`config.mk`:
```
export PLATFORM = ihp-sg13g2
export DESIGN_NAME = mext_sequencer
export DESIGN_NICKNAME = d
export VERILOG_FILES = /design/src/rtl/mext_pkg.sv /design/src/rtl/mext_special_case.sv /design/src/rtl/mext_sequencer.sv
export SDC_FILE = /design/constraint.sdc
export NUM_CORES = 1
export LEC_CHECK = 0
export BUFFER_PORTS_ARGS = -buffer_cell sg13g2_buf_1
export CAP_MARGIN = 20
export CORE_MARGIN = 24
export CORE_UTILIZATION = 40
export CTS_CLUSTER_DIAMETER = 40
export DETAILED_ROUTE_END_ITERATION = 12
export GPL_TIMING_DRIVEN = 0
export PLACE_DENSITY = 0.72
export SLEW_MARGIN = 20
export SYNTH_ARGS = -nofsm -noshare
export SYNTH_HDL_FRONTEND = slang
export SYNTH_SLANG_ARGS = --single-unit
```
`constraint.sdc`:
```
create_clock -name clk -period 1.9 [get_ports clk]
set_input_delay 0.38 -clock clk [delete_from_list [all_inputs] [get_ports clk]]
set_output_delay 0.38 -clock clk [all_outputs]
set_load 0.01 [all_outputs]
```
`src/rtl/mext_pkg.sv`:
```
// rtl/mext_pkg.sv - shared constants, state encoding and sign helper for the RV32M sequencer
// Purpose: funct3 codes, FSM state type, corner-case operand values and the
//          funct3 -> operand-signedness mapping used by the sequencer.
// Ports:   none (package).
package mext_pkg;

  localparam logic [2:0] F3_MUL    = 3'd0;
  localparam logic [2:0] F3_MULH   = 3'd1;
  localparam logic [2:0] F3_MULHSU = 3'd2;
  localparam logic [2:0] F3_MULHU  = 3'd3;
  localparam logic [2:0] F3_DIV    = 3'd4;
  localparam logic [2:0] F3_DIVU   = 3'd5;
  localparam logic [2:0] F3_REM    = 3'd6;
  localparam logic [2:0] F3_REMU   = 3'd7;

  typedef enum logic [1:0] {
    ST_IDLE = 2'd0,
    ST_EXEC = 2'd1,
    ST_DONE = 2'd2
  } state_t;

  localparam logic [31:0] INT_MIN = 32'h8000_0000;
  localparam logic [31:0] NEG_ONE = 32'hFFFF_FFFF;

  // [1] = operand A signed, [0] = operand B signed
  function automatic logic [1:0] sign_of(input logic [2:0] funct3);
    logic [1:0] s;
    case (funct3)
      F3_MUL, F3_MULH, F3_DIV, F3_REM: s = 2'b11;
      F3_MULHSU:                       s = 2'b10;
      default:                         s = 2'b00;
    endcase
    return s;
  endfunction

endpackage

```
`src/rtl/mext_special_case.sv`:
```
// rtl/mext_special_case.sv - combinational divide-by-zero / signed-overflow detect
// Purpose: flags divide/remainder ops whose architectural result is fixed by
//          the ISA and supplies that result, so the divider is never used.
// Ports:   funct3, rs1, rs2 (in)  - op being offered for accept
//          hit (out)              - op resolves without the datapath
//          result (out)           - architectural result when hit=1
module mext_special_case
  import mext_pkg::*;
(
  input  logic [2:0]  funct3,
  input  logic [31:0] rs1,
  input  logic [31:0] rs2,
  output logic        hit,
  output logic [31:0] result
);

  logic overflow;

  assign overflow = (rs1 == INT_MIN) && (rs2 == NEG_ONE);

  always_comb begin
    hit    = 1'b0;
    result = '0;
    // funct3[2] selects the divide family; funct3[1] picks remainder over quotient
    if (funct3[2]) begin
      if (rs2 == '0) begin
        hit    = 1'b1;
        result = funct3[1] ? rs1 : NEG_ONE;
      end else if (overflow && (funct3 == F3_DIV)) begin
        hit    = 1'b1;
        result = INT_MIN;
      end else if (overflow && (funct3 == F3_REM)) begin
        hit    = 1'b1;
        result = '0;
      end
    end
  end

endmodule

```
`src/rtl/mext_sequencer.sv`:
```
// rtl/mext_sequencer.sv - multi-cycle controller for the shared RV32M mul/div datapath
// Purpose: accepts one M-extension op per handshake, holds operands on the
//          datapath for a fixed latency, registers the selected result and
//          presents it until writeback takes it. Special divide cases bypass
//          the datapath; flush aborts the in-flight op.
// Ports:   clk, rst                         - clock, sync active-high reset
//          req_valid/ready, req_funct3/rs1/rs2/tag - op request handshake
//          flush                            - abort in-flight op, no response
//          resp_valid/ready, resp_data/tag  - result handshake
//          busy                             - op in EXEC or DONE
//          dp_mul_en, dp_div_en, dp_a, dp_b, dp_sign - datapath controls
//          dp_ab_msb, dp_ab_lsb, dp_quo, dp_rem      - datapath results
module mext_sequencer
  import mext_pkg::*;
#(
  parameter int MUL_LAT = 2,
  parameter int DIV_LAT = 4,
  parameter int TAG_W   = 5
) (
  input  logic             clk,
  input  logic             rst,
  input  logic             req_valid,
  output logic             req_ready,
  input  logic [2:0]       req_funct3,
  input  logic [31:0]      req_rs1,
  input  logic [31:0]      req_rs2,
  input  logic [TAG_W-1:0] req_tag,
  input  logic             flush,
  output logic             resp_valid,
  input  logic             resp_ready,
  output logic [31:0]      resp_data,
  output logic [TAG_W-1:0] resp_tag,
  output logic             busy,
  output logic             dp_mul_en,
  output logic             dp_div_en,
  output logic [31:0]      dp_a,
  output logic [31:0]      dp_b,
  output logic [1:0]       dp_sign,
  input  logic [31:0]      dp_ab_msb,
  input  logic [31:0]      dp_ab_lsb,
  input  logic [31:0]      dp_quo,
  input  logic [31:0]      dp_rem
);

  localparam int LAT_MAX = (MUL_LAT > DIV_LAT) ? MUL_LAT : DIV_LAT;
  localparam int CNT_W   = (LAT_MAX > 1) ? $clog2(LAT_MAX) : 1;
  localparam logic [CNT_W-1:0] MUL_CNT = CNT_W'(MUL_LAT - 1);
  localparam logic [CNT_W-1:0] DIV_CNT = CNT_W'(DIV_LAT - 1);

  state_t             state_q, state_d;
  logic [CNT_W-1:0]   cnt_q, cnt_d;
  logic [2:0]         f3_q;
  logic [31:0]        a_q, b_q;
  logic [1:0]         sign_q;
  logic [TAG_W-1:0]   tag_q;
  logic [31:0]        data_q;

  logic               accept;
  logic               load_op;
  logic               load_result;
  logic [31:0]        result_d;
  logic [31:0]        dp_result;
  logic               sc_hit;
  logic [31:0]        sc_result;

  // Special cases are judged on the live request so they can complete on the accept edge
  mext_special_case u_special (
    .funct3 (req_funct3),
    .rs1    (req_rs1),
    .rs2    (req_rs2),
    .hit    (sc_hit),
    .result (sc_result)
  );

  always_comb begin
    dp_result = dp_rem;
    case (f3_q)
      F3_MUL:                        dp_result = dp_ab_lsb;
      F3_MULH, F3_MULHSU, F3_MULHU:  dp_result = dp_ab_msb;
      F3_DIV, F3_DIVU:               dp_result = dp_quo;
      default:                       dp_result = dp_rem;
    endcase
  end

  always_comb begin
    state_d     = state_q;
    cnt_d       = cnt_q;
    load_op     = 1'b0;
    load_result = 1'b0;
    result_d    = data_q;

    req_ready  = !flush && ((state_q == ST_IDLE) || ((state_q == ST_DONE) && resp_ready));
    accept     = req_valid && req_ready;
    resp_valid = !flush && (state_q == ST_DONE);
    busy       = (state_q != ST_IDLE);
    dp_mul_en  = !flush && (state_q == ST_EXEC) && !f3_q[2];
    dp_div_en  = !flush && (state_q == ST_EXEC) &&  f3_q[2];

    case (state_q)
      ST_IDLE: ;
      ST_EXEC: begin
        if (cnt_q == '0) begin
          state_d     = ST_DONE;
          load_result = 1'b1;
          result_d    = dp_result;
        end else begin
          cnt_d = cnt_q - 1'b1;
        end
      end
      ST_DONE: begin
        if (resp_ready) state_d = ST_IDLE;
      end
      default: state_d = ST_IDLE;
    endcase

    // A new op may be taken from IDLE or while the previous result drains
    if (accept) begin
      load_op = 1'b1;
      if (sc_hit) begin
        state_d     = ST_DONE;
        load_result = 1'b1;
        result_d    = sc_result;
      end else begin
        state_d = ST_EXEC;
        cnt_d   = req_funct3[2] ? DIV_CNT : MUL_CNT;
      end
    end

    if (flush) begin
      state_d     = ST_IDLE;
      load_op     = 1'b0;
      load_result = 1'b0;
    end
  end

  always_ff @(posedge clk) begin
    if (rst) begin
      state_q <= ST_IDLE;
      cnt_q   <= '0;
      f3_q    <= '0;
      a_q     <= '0;
      b_q     <= '0;
      sign_q  <= '0;
      tag_q   <= '0;
      data_q  <= '0;
    end else begin
      state_q <= state_d;
      cnt_q   <= cnt_d;
      if (load_op) begin
        f3_q   <= req_funct3;
        a_q    <= req_rs1;
        b_q    <= req_rs2;
        sign_q <= sign_of(req_funct3);
        tag_q  <= req_tag;
      end
      if (load_result) data_q <= result_d;
    end
  end

  assign dp_a      = a_q;
  assign dp_b      = b_q;
  assign dp_sign   = sign_q;
  assign resp_data = data_q;
  assign resp_tag  = tag_q;

endmodule

```
==> results of run 1 <==
power breakdown:
| part | internal (µW) | switching, µW |
|---|---|---|
| logic | 261 | 389 |
| clock network | 1260 | 663 |
| registers | 3260 | 31.9 |
cell type report:
type,instances,area (µm²)
inverter,8,43.5
clock buffer,17,749
fill,1704,12400
clock inverter,2,10.9
tie,110,798
multi-input combinational,616,5750
buffer,72,602
timing repair buffer,378,2750
sequential,110,5390
cell usage in the layout (no fill, tap or decap), types with 4 or more instances in the layout:
master and count:
buf_1 433, nand2_1 210, dfrbpq_1 110, tiehi 110
o21ai_1 99, a21oi_1 76, nor2_1 44, mux2_1 34
nand2b_1 33, a221oi_1 33, nand3_1 32, buf_16 16
buf_2 12, nand4_1 12, nor4_1 12, inv_1 10
nor3_1 8, nor2b_1 5, nor4_2 4, buf_8 4
worst register-to-register path, stage delays in order, from the launching register on:
cell and delay, ns:
dfrbpq_1 0.17, buf_4 0.07, buf_1 0.14, nor4_2 0.25
and2_1 0.15, buf_2 0.10, and2_1 0.10, buf_4 0.12
buf_8 0.08, buf_1 0.16, o21ai_1 0.09, a221oi_1 0.17
routing by layer:
layer	track usage [%]	wire, µm	up-vias
Metal5	0	0	-
Metal4	0.447	1470	0
Metal3	17.8	18000	190
Metal2	26.2	20400	3358
Metal1	-	-	3790
kinds of logic (layout without fill, tap and decap cells):
group,after synthesis,in the layout
AND/OR/NAND/NOR,371,371
flip-flops,110,110
AO/OA/AOI/OAI,211,211
buffers and inverters,80,477
multiplexers,34,34
other,1,110
what timing repair did:
action	in CTS	in global routing
setup buffers	0	0
endpoints found under the setup margin	26	42
pin swaps	0	4
resized for setup	1	6
hold buffers	0	0
state kept, by name (all words and copies together), names as in the netlist:
register and count:
cnt_q 2, dp_a 32, dp_b 32, dp_sign 2, f3_q 3, resp_data 32, resp_tag 5, state_q 2
Yosys cell counts, drive strengths merged (2+ instances only):
master  instances
a21oi          77
a221oi         33
and2            2
and4            2
buf            72
dfrbpq        110
inv             8
mux2           34
nand2         211
nand2b         34
nand3          32
nand4          12
nor2           44
nor2b           6
nor3            8
nor4           16
o21ai          99
or2             2
stage by stage:
stage,setup TNS (ns),util [%],hold WS [ns]
floorplan,0,-,0.278
global placement,-7.14,51.9,0.284
detailed placement,-10.23,53.7,0.287
CTS,0,56.4,0.233
global route,0,56.5,0.238
finish,0,56.5,0.248
path summary, 6_finish.rpt:
| kind | from | end | slack, ns |
|---|---|---|---|
| min | req_tag[2] | resp_tag[2] | 0.25 |
| max | req_rs1[20] | resp_data[28] | 0.14 |
| max reg2reg | state_q[0] | resp_data[28] | 0.15 |
| min reg2reg | resp_tag[2] | resp_tag[2] | 0.29 |
==> results by group, run 1 <==
Clocking
  • Clock tree buffer depth: 2
  • CTS tree: built
  • Worst-Skew Late Latency: 0.30 ns
  • CTS Buf Count: 17
  • CTS root buffer: buf_8
  • Clk pin slew, worst setup/hold paths: ~0.03 ns
  • # H-tree levels: 4
  • Clock sinks: 110

GRT
  • Largest net degree at the start of global routing: 17
  • Grt total ovfl: 0
  • Global-route wire length before repair: between 50,000 and 60,000 µm
  • Number of antenna violations at the first check in global routing: 0
  • GR Util All Layers: 10.9%
  • Vias in the first global route: 7,737

Die
  • Tapcells: 0
  • Die Y-Extent: 219 µm
  • Core Region: ~29,000 µm²
  • Initial Util: 41.3%
  • Die area: ~48,000 µm²
  • Width of the die: between 200 and 250 µm
  • I/O pins: 313
  • Row cnt: 44

Placed design
  • Placed standard-cell area: around 15,000 µm²
  • Placed cells: 1,294
  • Gpl congestion: 0.608
  • IO buf count: 310
  • Place WS: -0.393 ns
  • Hpwl dp: 34,700 µm

STA
  • Count of pins over their slew limit: 0
  • Max_slew headroom: between 80% and 90%
  • Tcrit/Tclk final: a little over 90%
  • Final setup fails: 0
  • Max-fanout violation count: 1
  • Fin. Hold Viols: 0
  • Final Skew: 0.00512 ns
  • Fmax: 0.568 GHz
  • RSZ-0062 raised after global routing: false
  • Slack of the critical path: 0.138 ns
  • Clock period minus worst slack: approximately 1.8 ns
  • Worst slew pin tran: approximately 0.27 ns

Synthesis
  • Cells after Synth: 807
  • Ys flop type: dfrbpq_1
  • Synth Register Bits: 110
  • Area leader, netlist: dfrbpq_1
  • Netlist Area Pre-Place: 11,800 µm²
  • Seq/Total Area, Yosys: 45.8%
  • Complex-gate fraction of the synthesized area: 17.9%
  • Combinational family with the most area after synthesis: simple AND/OR/NAND/NOR gates
  • Top cell type's share of synthesized area: 45.8%
  • Simple-gate portion of the synthesized area: 25.5%
  • Mux share of post-synthesis cell area: ~5.2%
  • Syn Area/Cell: about 15 µm²
  • Synth cell types: 29
  • Ys Warns: 1
  • Xor/xnor share of the synthesized area: 0%
  • Top post-synthesis cells by area: dfrbpq_1 (46%), nand2_1 (13%), o21ai_1 (7.6%), a21oi_1 (5.9%), mux2_1 (5.2%)

Route
  • Via Count: 7,338
  • Final WL: 39,800 µm
  • Via density: 5.59
  • Post-route ant nets: 0
  • Pre-Repair DR Iteration Count: 4
  • DR iter-0 viols: 364
  • DR DRC count: 0
  • DR WL/cell: 30.3 µm

Worst setup path
  • CP max FO: 8
  • Critical Path Max Stage Delay: 0.24 ns
  • Worst EP arrival: 1.91 ns
  • CP max-delay cell: nor4_2
  • CP Class: input port to flip-flop
  • CP required: 2.05 ns
  • CP Depth: 9
  • Crit-path cells: buf_1 -> nor4_2 -> nand3_1 -> nor4_2 -> a21o_2 -> nand2_2 -> buf_2 -> buf_1 -> a221oi_1
  • Startpoint Class: input port
  • CP delay by family, top: simple AND/OR/NAND/NOR gates
  • Worst Setup End Kind: flip-flop
  • Crit path buf inv count: 3
  • Worst Reg-to-Reg Cells: 11

Final layout
  • Synth-to-Final Area Change: 36.8%
  • Design Area, Final: 16,100 µm²
  • Fin nets: about 1.5k
  • Layout Cells excl Fill: 1,313
  • Share of cells above drive strength 1: between 3 and 4%
  • Antenna fix cells: 0

Power
  • Tot Pwr: 5870 µW
  • Maximum VDD drop: 7.93 mV
  • Leakage power: approximately 0.83 µW
  • Power Dens Cells: 365 nW/µm²

Min path
  • Hold path cells: 3
  • Type of the most critical hold path: input port to flip-flop

Outcome
  • Status: finished with violations
  • Failing checks: fanout limit

Flow run
  • Max Cap Violations: 0
Power figures use the tool's default switching activity.
==> inputs of run 2 (changes only) <==
Settings changed: CELL_PAD_IN_SITES_DETAIL_PLACEMENT from default to 0, CELL_PAD_IN_SITES_GLOBAL_PLACEMENT from default to 2, CORE_UTILIZATION 40 to 29, PLACE_DENSITY 0.72 to 0.85.
==> results by group, run 2 (synthesis gave the netlist of run 1 again) <==
Outcome
  • Status: finished with violations
  • Failing checks: fanout limit

Die
  • Core Region: 39,500 µm² (+39%)
  • Tapcells: 0 (unchanged)
  • Die Y-Extent: 249 µm (+14%)
  • Die area: 62,200 µm² (+29%)
  • Width of the die: 249 µm (+14%)
  • Row cnt: 52 (+18%)
  • I/O pins: 313 (unchanged)
  • Initial Util: 29.8% (-12 points)

Placed design
  • IO buf count: 310 (unchanged)
  • Gpl congestion: 0.577 (-5.2%)
  • Placed cells: 1,294 (unchanged)
  • Hpwl dp: 37,500 µm (+8.0%)

GRT
  • Largest net degree at the start of global routing: 17 (unchanged)
  • Vias in the first global route: 7,787 (+0.65%)
  • Grt total ovfl: 0 (unchanged)
  • Global-route wire length before repair: 60,900 µm (+4.4%)
  • Number of antenna violations at the first check in global routing: 0 (unchanged)
  • GR Util All Layers: 8.99% (-1.9 points)

Worst setup path
  • Crit path buf inv count: 5 (+2)
  • Worst Setup End Kind: primary output
  • CP max FO: 8 (unchanged)
  • Startpoint Class: flip-flop
  • Crit-path cells: buf_1 -> buf_1 -> buf_1 -> buf_2 -> nor3_1 -> buf_1
  • Worst EP arrival: 1.42 ns (-0.49 ns)
  • CP delay by family, top: buffers and inverters
  • CP dominant cell by count: buf_1
  • CP Class: flip-flop to primary output
  • CP required: 1.52 ns (-0.53 ns)
  • Critical Path Max Stage Delay: 0.22 ns (-0.02 ns)
  • CP max-delay cell: dfrbpq_1

Final layout
  • # fillers: 2,640 (+55%)
  • Multi-input gate area: 5750 µm² (-0.13%)
  • Fin nets: 1,524 (+0.40%)
  • Share of cells above drive strength 1: 3.71% (+0.44 points)
  • Layout Cells excl Fill: 1,319 (+0.46%)
  • Util after Layout: 40.8% (-16 points)
  • Register Area: 5390 µm² (unchanged)
  • Synth-to-Final Area Change: 37.2%
  • Most common cell after layout, fill and taps aside: buf_1
  • Antenna fix cells: 0 (unchanged)
  • Most frequent cells in the layout: buf_1 (433), nand2_1 (210), dfrbpq_1 (110), tiehi (110), o21ai_1 (99)

Clocking
  • # H-tree levels: 4 (unchanged)
  • Worst-Skew Late Latency: 0.30 ns (about the same)
  • Clock sinks: 110 (unchanged)
  • CTS root buffer: buf_8
  • CTS tree: built
  • CTS Buf Count: 17 (unchanged)
  • Clock tree buffer depth: 2 (unchanged)
  • Clk pin slew, worst setup/hold paths: 0.03 ns (about the same)

STA
  • Final setup fails: 0 (unchanged)
  • Tcrit/Tclk final: 94.7% (+2.0 points)
  • Count of pins over their slew limit: 0 (unchanged)
  • Max-fanout violation count: 1 (unchanged)
  • Max_slew headroom: 85.8% (-3.4 points)
  • Fmax: 0.556 GHz (-2.1%)
  • Fin. Hold Viols: 0 (unchanged)
  • Final Skew: 0.00402 ns (-0.00109 ns)
  • Worst slew pin tran: 0.357 ns (+0.0856 ns)
  • Clock period minus worst slack: 1.80 ns (+0.0375 ns)
  • RSZ-0062 raised after global routing: false

Min path
  • Type of the most critical hold path: input port to flip-flop

Route
  • DR iter-0 viols: 315 (-13%)
  • Pre-Repair DR Iteration Count: 4 (unchanged)
  • DR WL/cell: 32.6 µm (+7.6%)
  • Post-route ant nets: 0 (unchanged)
  • Final WL: 43,000 µm (+8.1%)
  • Via Count: 7,176 (-2.2%)
  • DR DRC count: 0 (unchanged)
  • Via density: 5.44 (-2.7%)

Power
  • Maximum VDD drop: 6.51 mV (-18%)
  • Leakage power: 1.50 µW (+81%)
  • Tot Pwr: 5920 µW (+0.83%)
  • Power Dens Cells: 367 nW/µm² (+0.54%)

Flow run
  • Max Cap Violations: 0 (unchanged)
-- run 2: final timing paths --
path               from            end  slack [ns]  cells after the start
max             f3_q[2]      dp_mul_en        0.10                      6
min          req_tag[0]    resp_tag[0]        0.24                      3
max reg2reg  state_q[0]  resp_data[29]        0.14                     11
min reg2reg    dp_a[20]       dp_a[20]        0.29                      2
-- run 2: routing by layer --
metal | vias to the layer above | track usage [%] | wire [µm]
Metal5 | - | 0 | 0
Metal4 | 0 | 0 | 623
Metal3 | 91 | 14.7 | 19700
Metal2 | 3292 | 21.9 | 22700
Metal1 | 3793 | - | -
-- run 2: metrics by stage --
| step | setup slack, ns | area, µm² | hold slack [ns] | setup TNS (ns) |
|---|---|---|---|---|
| after floorplan | 0.451 | 12600 | 0.278 | 0 |
| after global placement | -0.459 | 14800 | 0.285 | -13.91 |
| after detailed placement | -0.565 | 15300 | 0.287 | -17.29 |
| after CTS | 0.000354 | 16100 | 0.225 | 0 |
| after global routing | 0.00106 | 16100 | 0.221 | 0 |
| final | 0.101 | 16100 | 0.244 | 0 |
-- run 2: final cells by class --
class	count	share of cell area, %
multi-input cells	616	35.6
flip-flops and latches	110	33.4
repair buffers	384	17.4
tie cells	110	4.95
clock buffers	17	4.64
plain buffers	72	3.73
inverters	8	0.270
clock inverters	2	0.0674
-- run 2: power by group --
part / total [µW] / internal (µW) / switching, µW
Combinational: 658 / 262 / 396
Clock: 1970 / 1260 / 705
Sequential: 3290 / 3260 / 30.2
Total: 5920 / 4790 / 1130
-- run 2: tightest hold or removal path, stage by stage --
cell     delay, ns
buf_1         0.05
nand2_1       0.03
a21oi_1       0.05
-- run 2: what timing repair did --
action,4_1_cts,5_1_grt
gates resized for setup,2,11
hold buffers,0,0
setup buffers,0,6
endpoints found under the setup margin,32,67
pin swaps,2,7
==> inputs of run 3 (changes only) <==
Settings changed: PLACE_DENSITY 0.85 to default, PLACE_DENSITY_LB_ADDON from default to 0.1.
==> results by group, run 3 (synthesis gave the netlist of run 1 again) <==
STA
  • Slack of the critical path: 0.152 ns (+0.0507 ns)
  • Final Skew: 0.00410 ns (+0.0000796 ns)
  • Fmax: 0.572 GHz (+2.9%)
  • Max_slew headroom: 87.3% (+1.5 points)
  • Final setup fails: 0 (unchanged)
  • Max-fanout violation count: 1 (unchanged)
  • RSZ-0062 raised after global routing: true
  • Fin. Hold Viols: 0 (unchanged)
  • Tcrit/Tclk final: 92.0% (-2.7 points)
  • Count of pins over their slew limit: 0 (unchanged)
  • Clock period minus worst slack: 1.75 ns (-0.0507 ns)
  • Total negative setup slack: 0 ns (unchanged)
  • Worst slew pin tran: 0.318 ns (-0.0387 ns)

Power
  • Leakage power: 1.51 µW (+0.37%)
  • Power Dens Cells: 364 nW/µm² (-0.70%)
  • Maximum VDD drop: 14.2 mV (+120%)
  • Tot Pwr: 5900 µW (-0.38%)

GRT
  • Global-route wire length before repair: 60,200 µm (-1.2%)
  • Vias in the first global route: 7,978 (+2.5%)
  • Grt total ovfl: 0 (unchanged)
  • Number of antenna violations at the first check in global routing: 0 (unchanged)
  • Largest net degree at the start of global routing: 17 (unchanged)
  • GR Util All Layers: 8.90% (-0.090 points)

Die
  • Width of the die: 249 µm (unchanged)
  • Row cnt: 52 (unchanged)
  • Initial Util: 29.8% (unchanged)
  • Die Y-Extent: 249 µm (unchanged)
  • Tapcells: 0 (unchanged)
  • I/O pins: 313 (unchanged)
  • Die area: 62,200 µm² (unchanged)
  • Core Region: 39,500 µm² (unchanged)

Final layout
  • Fin nets: 1,528 (+0.26%)
  • Share of cells above drive strength 1: 3.78% (+0.064 points)
  • Antenna fix cells: 0 (unchanged)
  • Synth-to-Final Area Change: 37.7%
  • Most frequent cells in the layout: buf_1 (434), nand2_1 (210), dfrbpq_1 (110), tiehi (110), o21ai_1 (99)
  • # fillers: 2,613 (-1.0%)
  • Most common cell after layout, fill and taps aside: buf_1

Route
  • DR DRC count: 0 (unchanged)
  • Via Count: 7,153 (-0.32%)
  • Pre-Repair DR Iteration Count: 4 (unchanged)
  • DR iter-0 viols: 241 (-23%)
  • Post-route ant nets: 0 (unchanged)
  • Final WL: 42,400 µm (-1.4%)
  • DR WL/cell: 32.0 µm (-1.7%)
  • Via density: 5.41 (-0.62%)

Worst setup path
  • CP max FO: 8 (unchanged)
  • Worst EP arrival: 1.37 ns (-0.05 ns)
  • CP Class: flip-flop to primary output
  • Reg-to-reg setup timing slack: 0.17 ns (+0.03 ns)
  • Startpoint Class: flip-flop
  • CP required: 1.52 ns (about the same)
  • Worst Setup End Kind: primary output

Clocking
  • CTS Hold Bufs: 0 (unchanged)
  • # H-tree levels: 4 (unchanged)
  • CTS Buf Count: 17 (unchanged)
  • Clk pin slew, worst setup/hold paths: 0.03 ns (about the same)
  • CTS root buffer: buf_8
  • Clock tree buffer depth: 2 (unchanged)
  • Worst-Skew Late Latency: 0.30 ns (about the same)
  • Clock sinks: 110 (unchanged)
  • CTS tree: built

Outcome
  • Failing checks: fanout limit
  • Status: finished with violations

Placed design
  • IO buf count: 310 (unchanged)
  • Hpwl dp: 36,900 µm (-1.6%)
  • Gpl congestion: 0.604 (+4.8%)
  • Place WS: -0.612 ns (-0.0472 ns)

Flow run
  • Max Cap Violations: 0 (unchanged)

Min path
  • Type of the most critical hold path: input port to flip-flop
==> run 3: final cells by class <==
type                       instances  area (µm²)  share of cell area (%)
timing repair buffer             388        2860                    17.7
inverter                           8        43.5                   0.269
clock buffer                      17         749                    4.63
clock inverter                     2        10.9                  0.0672
tie                              110         798                    4.93
multi-input combinational        616        5740                    35.4
buffer                            72         602                    3.72
sequential                       110        5390                    33.3
==> run 3: report_power, final <==
part | internal (µW) | switching (µW)
registers | 3260 | 30.9
clock network | 1260 | 686
logic | 262 | 393
total | 4790 | 1110
==> run 3: repair_timing <==
| action | CTS | global route |
|---|---|---|
| resized for setup | 2 | 16 |
| setup buffers | 1 | 9 |
| endpoints found under the setup margin | 30 | 35 |
| pin swaps | 2 | 13 |
==> run 3: worst paths after layout <==
| kind | cells after the start | endpoint | start |
|---|---|---|---|
| worst max-delay path | 6 | dp_mul_en | f3_q[2] |
| worst min-delay path | 3 | resp_tag[1] | req_tag[1] |
| worst max register to register | 9 | dp_a[24] | state_q[0] |
| worst min register to register | 2 | dp_b[4] | dp_b[4] |
==> run 3: worst max-delay path, stage by stage (launching register included) <==
cell and delay [ns]:
dfrbpq_1 0.21, buf_1 0.12, buf_1 0.20, buf_1 0.19, buf_2 0.18, nor3_1 0.07, buf_1 0.10
==> run 3: layer usage <==
metal / vias up / wire, µm / global-route usage, %
Metal1: 3816 / - / -
Metal3: 49 / 22200 / 16.5
Metal2: 3288 / 20000 / 19.3
Metal4: 0 / 257 / 0
Metal5: - / 0 / 0
==> run 3: per-stage QoR <==
stage	util (%)	std cells	hold WS [ns]	area, µm²
6_report	41.0	1323	0.244	16200
5_1_grt	41.0	1323	0.230	16200
4_1_cts	40.7	1314	0.215	16100
3_5_place_dp	38.7	1294	0.286	15300
3_3_place_gp	37.5	1226	0.285	14800
2_1_floorplan	-	916	0.278	12600
